--- config.mk ---
export PLATFORM = asap7
export DESIGN_NAME = store_buffer
export DESIGN_NICKNAME = d
export VERILOG_FILES = /design/src/rtl/store_buffer.sv
export SDC_FILE = /design/constraint.sdc
export NUM_CORES = 1
export LEC_CHECK = 0
export ABC_CLOCK_PERIOD_IN_PS = 275
export BUFFER_PORTS_ARGS = -buffer_cell BUFx2_ASAP7_75t_R
export CORE_AREA = 1 1 23.7 23.9
export CORNER = BC
export CTS_BUF_LIST = BUFx2_ASAP7_75t_R
export DETAILED_ROUTE_END_ITERATION = 8
export DIE_AREA = 0 0 24.7 24.9
export PLACE_DENSITY = 0.73
export SYNTH_ARGS = -nofsm -noshare
export SYNTH_HDL_FRONTEND = slang
export SYNTH_SLANG_ARGS = --single-unit
--- constraint.sdc ---
# times in ps, capacitances in fF
create_clock -name clk -period 275 [get_ports clk]
set_input_delay 27.5 -clock clk [delete_from_list [all_inputs] [get_ports clk]]
set_output_delay 27.5 -clock clk [all_outputs]
set_load 10 [all_outputs]
--- src/rtl/store_buffer.sv ---
// -----------------------------------------------------------------------------
// store_buffer
//   Posted-store queue between the core and the data memory. Stores inside the
//   0x1001_0000..0x1001_FFFF window are queued in a DEPTH-entry circular FIFO
//   and drained oldest-first whenever the memory port is granted. Stores outside
//   the window are accepted and dropped, with a one-cycle st_oor pulse. A load
//   probe reports word-address conflicts with pending stores.
//
//   Optional feature (macro SB_FWD_EN): when the youngest pending store to the
//   probed word is a full-word store, its data is forwarded instead of stalling.
//
// Ports
//   clk, rst_n                        clock, async active-low reset
//   st_valid/st_ready                 store request handshake
//   st_addr, st_data, st_funct3       store byte address, data, width code
//   mem_grant                         memory port available this cycle
//   mem_we, mem_addr, mem_din,
//   mem_funct3                        drain write of the oldest entry
//   ld_valid, ld_addr                 load probe
//   ld_stall                          probe conflicts with a pending store
//   ld_fwd_valid, ld_fwd_data         forwarded word (zero without SB_FWD_EN)
//   st_oor                            dropped out-of-range store pulse
//   empty                             no pending entries
// -----------------------------------------------------------------------------
module store_buffer #(
    parameter int DEPTH = 4
) (
    input  logic        clk,
    input  logic        rst_n,
    input  logic        st_valid,
    output logic        st_ready,
    input  logic [31:0] st_addr,
    input  logic [31:0] st_data,
    input  logic [2:0]  st_funct3,
    input  logic        mem_grant,
    output logic        mem_we,
    output logic [31:0] mem_addr,
    output logic [31:0] mem_din,
    output logic [2:0]  mem_funct3,
    input  logic        ld_valid,
    input  logic [31:0] ld_addr,
    output logic        ld_stall,
    output logic        ld_fwd_valid,
    output logic [31:0] ld_fwd_data,
    output logic        st_oor,
    output logic        empty
);

    localparam int AW = (DEPTH > 1) ? $clog2(DEPTH) : 1;
    localparam int CW = AW + 1;

    logic [AW-1:0] wr_ptr_q, wr_ptr_d;
    logic [AW-1:0] rd_ptr_q, rd_ptr_d;
    logic [CW-1:0] count_q, count_d;
    logic          st_oor_q, st_oor_d;

    // Entry payload carries no reset: only the pointers/count define validity.
    logic [31:0] addr_q [DEPTH];
    logic [31:0] addr_d [DEPTH];
    logic [31:0] data_q [DEPTH];
    logic [31:0] data_d [DEPTH];
    logic [2:0]  f3_q   [DEPTH];
    logic [2:0]  f3_d   [DEPTH];

    logic push_acc, in_range, push, pop;

    assign empty    = (count_q == '0);
    assign st_ready = (count_q < CW'(DEPTH));
    assign st_oor   = st_oor_q;

    assign push_acc = st_valid && st_ready;
    assign in_range = (st_addr[31:16] == 16'h1001);
    assign push     = push_acc && in_range;
    assign pop      = mem_grant && !empty;

    always_comb begin
        wr_ptr_d = wr_ptr_q;
        rd_ptr_d = rd_ptr_q;
        count_d  = count_q;
        st_oor_d = push_acc && !in_range;
        if (push) wr_ptr_d = wr_ptr_q + 1'b1;
        if (pop)  rd_ptr_d = rd_ptr_q + 1'b1;
        case ({push, pop})
            2'b10:   count_d = count_q + 1'b1;
            2'b01:   count_d = count_q - 1'b1;
            default: count_d = count_q;
        endcase
    end

    always_comb begin
        addr_d = addr_q;
        data_d = data_q;
        f3_d   = f3_q;
        if (push) begin
            addr_d[wr_ptr_q] = st_addr;
            data_d[wr_ptr_q] = st_data;
            f3_d[wr_ptr_q]   = st_funct3;
        end
    end

    always_ff @(posedge clk or negedge rst_n) begin
        if (!rst_n) begin
            wr_ptr_q <= '0;
            rd_ptr_q <= '0;
            count_q  <= '0;
            st_oor_q <= 1'b0;
        end else begin
            wr_ptr_q <= wr_ptr_d;
            rd_ptr_q <= rd_ptr_d;
            count_q  <= count_d;
            st_oor_q <= st_oor_d;
        end
    end

    always_ff @(posedge clk) begin
        addr_q <= addr_d;
        data_q <= data_d;
        f3_q   <= f3_d;
    end

    // Drain port shows the oldest entry; zeroed when nothing is pending.
    assign mem_we     = pop;
    assign mem_addr   = empty ? 32'h0 : addr_q[rd_ptr_q];
    assign mem_din    = empty ? 32'h0 : data_q[rd_ptr_q];
    assign mem_funct3 = empty ? 3'b000 : f3_q[rd_ptr_q];

    // Walk entries oldest to youngest so the last hit is the youngest match.
    // The entry being popped this cycle is still counted as pending.
    logic [AW-1:0] probe_idx;
    logic          hit;
    logic          yng_word;
    logic [31:0]   yng_data;

    always_comb begin
        probe_idx = '0;
        hit       = 1'b0;
        yng_word  = 1'b0;
        yng_data  = 32'h0;
        for (int k = 0; k < DEPTH; k++) begin
            probe_idx = rd_ptr_q + AW'(k);
            if ((CW'(k) < count_q) && (addr_q[probe_idx][31:2] == ld_addr[31:2])) begin
                hit      = 1'b1;
                yng_word = (f3_q[probe_idx] == 3'b010);
                yng_data = data_q[probe_idx];
            end
        end
    end

    logic unused_ok;

`ifdef SB_FWD_EN
    assign ld_fwd_valid = ld_valid && hit && yng_word;
    assign ld_fwd_data  = ld_fwd_valid ? yng_data : 32'h0;
    assign ld_stall     = ld_valid && hit && !yng_word;
    assign unused_ok    = ^ld_addr[1:0];
`else
    assign ld_fwd_valid = 1'b0;
    assign ld_fwd_data  = 32'h0;
    assign ld_stall     = ld_valid && hit;
    assign unused_ok    = ^{yng_word, yng_data, ld_addr[1:0]};
`endif

endmodule

==> impl_metrics.toml, run 1 <==
[run_status]
outcome = "finished, violations left"
violations = "setup timing"

[floorplanning]
die_area_sq_um = 615
die_y_um = 24.9
die_x_um = 24.7
core_area_sq_um = 513
initial_core_util_pct = 49.3
num_io_pins = 209
row_count = 84

[grt]
gr-usage-all-layers_pct = 13.9
grt_max_degree = 66
grt_pass1_vias = 20400
grt_overflow = 0
grt_pass1_wl_um = 10800

[synthesis]
yosys_warnings = 1
syn-instance-count = 2121
seq_area_frac_synth_pct = 32.1
synthFlopType = "DFFHQNx1"
syn_area_sq_um = 253
ys_seq_elements = 276
syn_area_per_cell_sq_um = 0.119
synthArstFlopShare_pct = 2.90
synth.distinct_cells = 38

[cells_and_area]
finalNetCount = 2885
n_antenna_cell = 0
layout_common_cells = "BUFx2 (468), AO21x1 (295), DFFHQNx1 (268)"
area_growth_pct = 26.9
fill_cells = 2601
layout_commonest_cell = "BUFx2"
finalNonFillerCells = 2982
drive_gt1_share_pct = 51.2

[cts]
htreeDepth = 2
clock_sinks = 276
cts-root-buf = "BUFx2"
cts_buffers = 49
cts_tree = "done"
clockBufferDepth = 3
clk_pin_slew_ps = 20
clk_latency_ps = 80

[routing]
detail_route.wirelength_um = 7290
route.detailed.drc = 0
vias = 21900
dr.pass1.iters = 4
via_per_inst = 7.35
routedWlPerCell_um = 2.44
drtAntennaViolNets = 0
drt_first_iter_violations = 621

[power]
power_frac_seq_pct = 17.0
power.switching_uw = 4010
power_uw = 8960
p_int_uw = 4950
vdd_ir_drop_max_uv = 10700
power.leakage_uw = 0.232
switching_share_pct = 44.8
power_density_mw_per_mm2 = 27900
combPwrFrac_pct = 72.5
p_clk_share_pct = 10.5

[worst_setup_path]
criticalPathCategory = "register to output port"
r2r_start = "count_q[2]"
arrival_ps = 393
end_kind = "output port"
crit_end = "ld_stall"
cp_max_fo = 11
critPathSlowestCell = "DFFASRHQNx1"
crit_chain = "BUFx6f > BUFx12f > AND2x4 > AO21x1 > AO32x1 > OR4x1 > OR5x1 > OR5x1 > OA33x2 > AOI21x1 > BUFx6f"
crit_start = "rd_ptr_q[0]"
required_ps = 248
r2r_setup_slack_ps = 38
ff2ff_path_depth = 9
r2r_end = "data_q[48]"
slowest_delay_ps = 51
worstSetupStartpointType = "register"

[sta]
clock_skew_ps = 9.30
hold_violations = 0
fmax_mhz = 2380
finalCritPeriodShare_pct = 153
period_minus_slack_ps = 421
drv_slew = 0
setup_ws_ps = -146
tightest_slew_ps = 135
max_slew_margin_pct = 57.8
setup_viol = 68
grt_setup_unrepaired = "true"

[placed_design]
hpwl_um = 5330
place_congestion = 0.689
placedCellCount = 2605
portBuffers = 173

[hold_path]
holdCritStartpoint = "st_valid"
hp-class = "primary input to register"

[job]
cap_violations = 0
==> routing by layer <==
metal	vias up	wire, um	global-route usage (%)
M6	0	10	0
M1	8440	-	-
M2	11600	2390	29.5
M3	1634	3550	29.2
M4	282	987	4.73
M5	9	350	4.19
M7	-	0	0
==> synth_stat cells (23+ instances only) <==
cell / count / area [sq um]
XOR2x2: 23 / 3.69
NOR2x1: 169 / 14.8
AOI21x1: 37 / 4.32
OR3x1: 25 / 2.19
NAND2x1: 167 / 14.6
AND2x2: 222 / 19.4
OR4x1: 28 / 2.86
OA21x2: 114 / 11.6
INVx1: 163 / 7.13
AND3x1: 62 / 5.42
BUFx3: 30 / 2.62
AO21x1: 316 / 27.6
OA211x2: 107 / 12.5
DFFHQNx1: 268 / 78.1
AO22x1: 24 / 3.15
XNOR2x2: 66 / 10.6
BUFx2: 169 / 12.3
==> registers in the layout (all words and copies together), names as in the netlist <==
name      flops
addr_q      128
wr_ptr_q      2
f3_q         12
rd_ptr_q      2
count_q       3
st_oor        1
data_q      128
==> logic make-up (layout without fill, tap and decap cells) <==
kind of cell	after synthesis	after routing	share of synthesized area, %
AOI/OAI and AO/OA	690	690	28.8
xor gates and xnor gates	89	89	5.64
buffers and inverters	367	1021	8.95
DFF	276	276	32.1
other	2	41	0.0345
and+or+nand+nor	697	697	24.5
==> worst max-delay path, delay by kind of cell (launching register included) <==
kind / cells / cell delay, ps
and+or+nand+nor: 4 / 104
AOI/OAI and AO/OA: 4 / 89
buffers and inverters: 3 / 59
DFF: 1 / 51
==> worst min-delay path by stage <==
stage,end,slack (ps),cells after the start
final,st_oor,8,6
after global placement,st_oor,32,1
after CTS,addr_q[35],0.1,5
after detailed placement,st_oor,32,1
after global routing,st_oor,1,6
after floorplan,count_q[0],11,0
==> area by class of cell <==
| class | instances | area, sq um | area share (%) |
|---|---|---|---|
| clock inverters | 15 | 0.962 | 0.299 |
| repair buffers | 773 | 69.6 | 21.7 |
| well taps | 168 | 4.90 | 1.52 |
| tie cells | 41 | 1.79 | 0.558 |
| clock buffers | 69 | 5.03 | 1.57 |
| inverters | 164 | 7.35 | 2.29 |
| multi-input cells | 1476 | 151 | 46.8 |
| flip-flops and latches | 276 | 81.2 | 25.3 |
==> power by group through the flow <==
stage	clock network [uW]	logic [uW]	registers, uW
after global placement	0	5790	1580
final	940	6490	1520
after detailed placement	0	5810	1580
after global routing	999	6630	1520
after CTS	939	6150	1530
after floorplan	0	4490	1580
==> through the flow <==
stage                     util [%]  setup TNS, ps  setup WS (ps)  hold slack [ps]  area, sq um
final                         62.6          -3683           -146             7.93          321
after global routing          62.6          -4372           -155             1.02          321
after CTS                     61.7          -3459           -143            0.130          317
after detailed placement      55.9           -139          -63.1             32.2          287
after global placement        55.9          -72.3          -63.0             32.2          287
after floorplan                  -          -31.1          -31.1             10.6          256
==> timing repair <==
action	4_1_cts	5_1_grt
resized for setup	121	86
hold endpoints to repair	218	16
endpoints found under the setup margin	69	69
setup buffers	6	8
cloned	2	4
pin swaps	6	10
hold buffers	268	6
Note: power is estimated with default switching activity, not from simulation.
==> inputs of run 2 (changes only) <==
Settings changed: ABC_CLOCK_PERIOD_IN_PS 275 to 410, CTS_BUF_LIST BUFx2_ASAP7_75t_R to BUFx4_ASAP7_75t_R, PLACE_DENSITY 0.73 to default, PLACE_DENSITY_LB_ADDON from default to 0.15.
Clock period 275 ps to 410 ps, I/O delays scaled along.
==> impl_metrics.toml, run 2 (synthesis results as in run 1) <==
[cts]
clock_sinks = 276
clk_pin_slew_ps = 14
clockBufferDepth = 3
cts-root-buf = "BUFx4"
cts_buffers = 50
clk_latency_ps = 78
htreeDepth = 2
cts_tree = "done"

[routing]
route.detailed.drc = 0
m2Wirelength_um = 2570
dr.pass1.iters = 6
routedWlPerCell_um = 2.65
via_per_inst = 7.71
vias = 20300
dr_wl_m4_um = 745
detail_route.wirelength_um = 6990
drtAntennaViolNets = 0
drt_first_iter_violations = 418
m3WireLength_um = 3400

[floorplanning]
core_area_sq_um = 513
die_x_um = 24.7
initial_core_util_pct = 49.3
die_y_um = 24.9
die_area_sq_um = 615
row_count = 84
num_io_pins = 209

[sta]
setup_viol = 1
clock_skew_ps = 6.43
setup_ws_ps = -29.8
period_minus_slack_ps = 440
tns_ps = -29.8
max_slew_margin_pct = 47.5
hold_violations = 0
fmax_mhz = 2270
finalCritPeriodShare_pct = 107
grt_setup_unrepaired = "true"
tightest_slew_ps = 168
drv_slew = 0

[job]
cap_violations = 0

[run_status]
violations = "setup timing"
outcome = "finished, violations left"

[power]
power.leakage_uw = 0.202
vdd_ir_drop_max_uv = 6060
power_uw = 5680
power_density_mw_per_mm2 = 19500

[worst_setup_path]
arrival_ps = 399
crit_family = "compound AO/OA/AOI/OAI gates"
crit_chain = "BUFx6f > BUFx12f > BUFx12f > OA211x2 > AO21x1 > XOR2x2 > OR5x1 > OR5x1 > OA33x2 > AOI21x1 > BUFx6f"
criticalPathCategory = "register to output port"
slowest_delay_ps = 46
worstSetupStartpointType = "register"
cp_max_fo = 50
required_ps = 369
cp_num_buf_inv = 4
critPathSlowestCell = "OA211x2"
end_kind = "output port"

[placed_design]
hpwl_um = 4840
place_congestion = 0.652
dp_slack_ps = 40.2
portBuffers = 173
placedCellCount = 2352

[cells_and_area]
layout_common_cells = "BUFx2 (345), AO21x1 (300), DFFHQNx1 (268)"
area_growth_pct = 15.1
finalNonFillerCells = 2639
layout_commonest_cell = "BUFx2"
drive_gt1_share_pct = 44.1
finalNetCount = 2542
n_antenna_cell = 0
largest_registers = "addr_q (128), data_q (128), f3_q (12)"
fin_util_pct = 56.8

[grt]
grt_pass1_vias = 18500
grt_pass1_wl_um = 10300
gr-usage-all-layers_pct = 13.4
grt_overflow = 0
grt_max_degree = 66

[hold_path]
hp-class = "primary input to asynchronous set/reset pin"
## run 2: cell count changes in the layout (fill, tap and decap cells not counted), sizes merged
cell     delta
BUF       -334
INV        -10
CKINVDC     +1
## run 2: report_power, final
part | internal (uW) | total [uW] | switching (uW)
registers | 1020 | 1030 | 10.6
logic | 1620 | 3790 | 2170
clock network | 467 | 859 | 392
## run 2: worst min-delay path, cell delays in order
cell	delay, ps
BUFx2	10
BUFx2	11
BUFx2	11
BUFx2	11
BUFx2	20
## run 2: cell type report
type	count	area [sq um]
clock buffer	80	8.16
inverter	164	7.26
multi-input combinational	1476	150
timing repair inverter	1	0.0583
clock inverter	5	0.612
timing repair buffer	428	36.9
tap	168	4.90
tie	41	1.79
fill	2848	222
sequential	276	81.2
## run 2: final timing paths
kind | startpoint | to | slack [ps] | depth (start not counted)
max | rd_ptr_q[1] | ld_stall | -30 | 11
min | rst_n | st_oor | 4 | 5
max reg2reg | count_q[2] | data_q[42] | 127 | 8
min reg2reg | addr_q[28] | addr_q[28] | 37 | 1
max in group asynchronous | rst_n | count_q[1] | 390 | 5
min in group clk | st_addr[3] | addr_q[3] | 5 | 5
## run 2: what timing repair did
item | in CTS | in global routing
cloned | 11 | 0
endpoints found under the hold margin | 216 | 52
resized for setup | 68 | 8
setup endpoints to repair | 1 | 1
hold buffers | 153 | 20
pin swaps | 20 | 10
setup buffers | 16 | 2
## run 2: per-layer routing
layer / vias to the layer above / share of wire, % / track usage (%)
M2: 11000 / 37 / 30.1
M3: 1358 / 49 / 27.6
M4: 269 / 11 / 3.75
M7: - / 0 / 0
M5: 2 / 3.9 / 3.45
M6: 0 / 0 / 0
M1: 7754 / - / -
## run 2: per-stage QoR
stage / area, sq um / hold WS, ps
6_report: 291 / 4.07
3_3_place_gp: 263 / 36.3
2_1_floorplan: 255 / 24.1
4_1_cts: 289 / 0.0558
5_1_grt: 291 / 0.0697
3_5_place_dp: 263 / 36.6
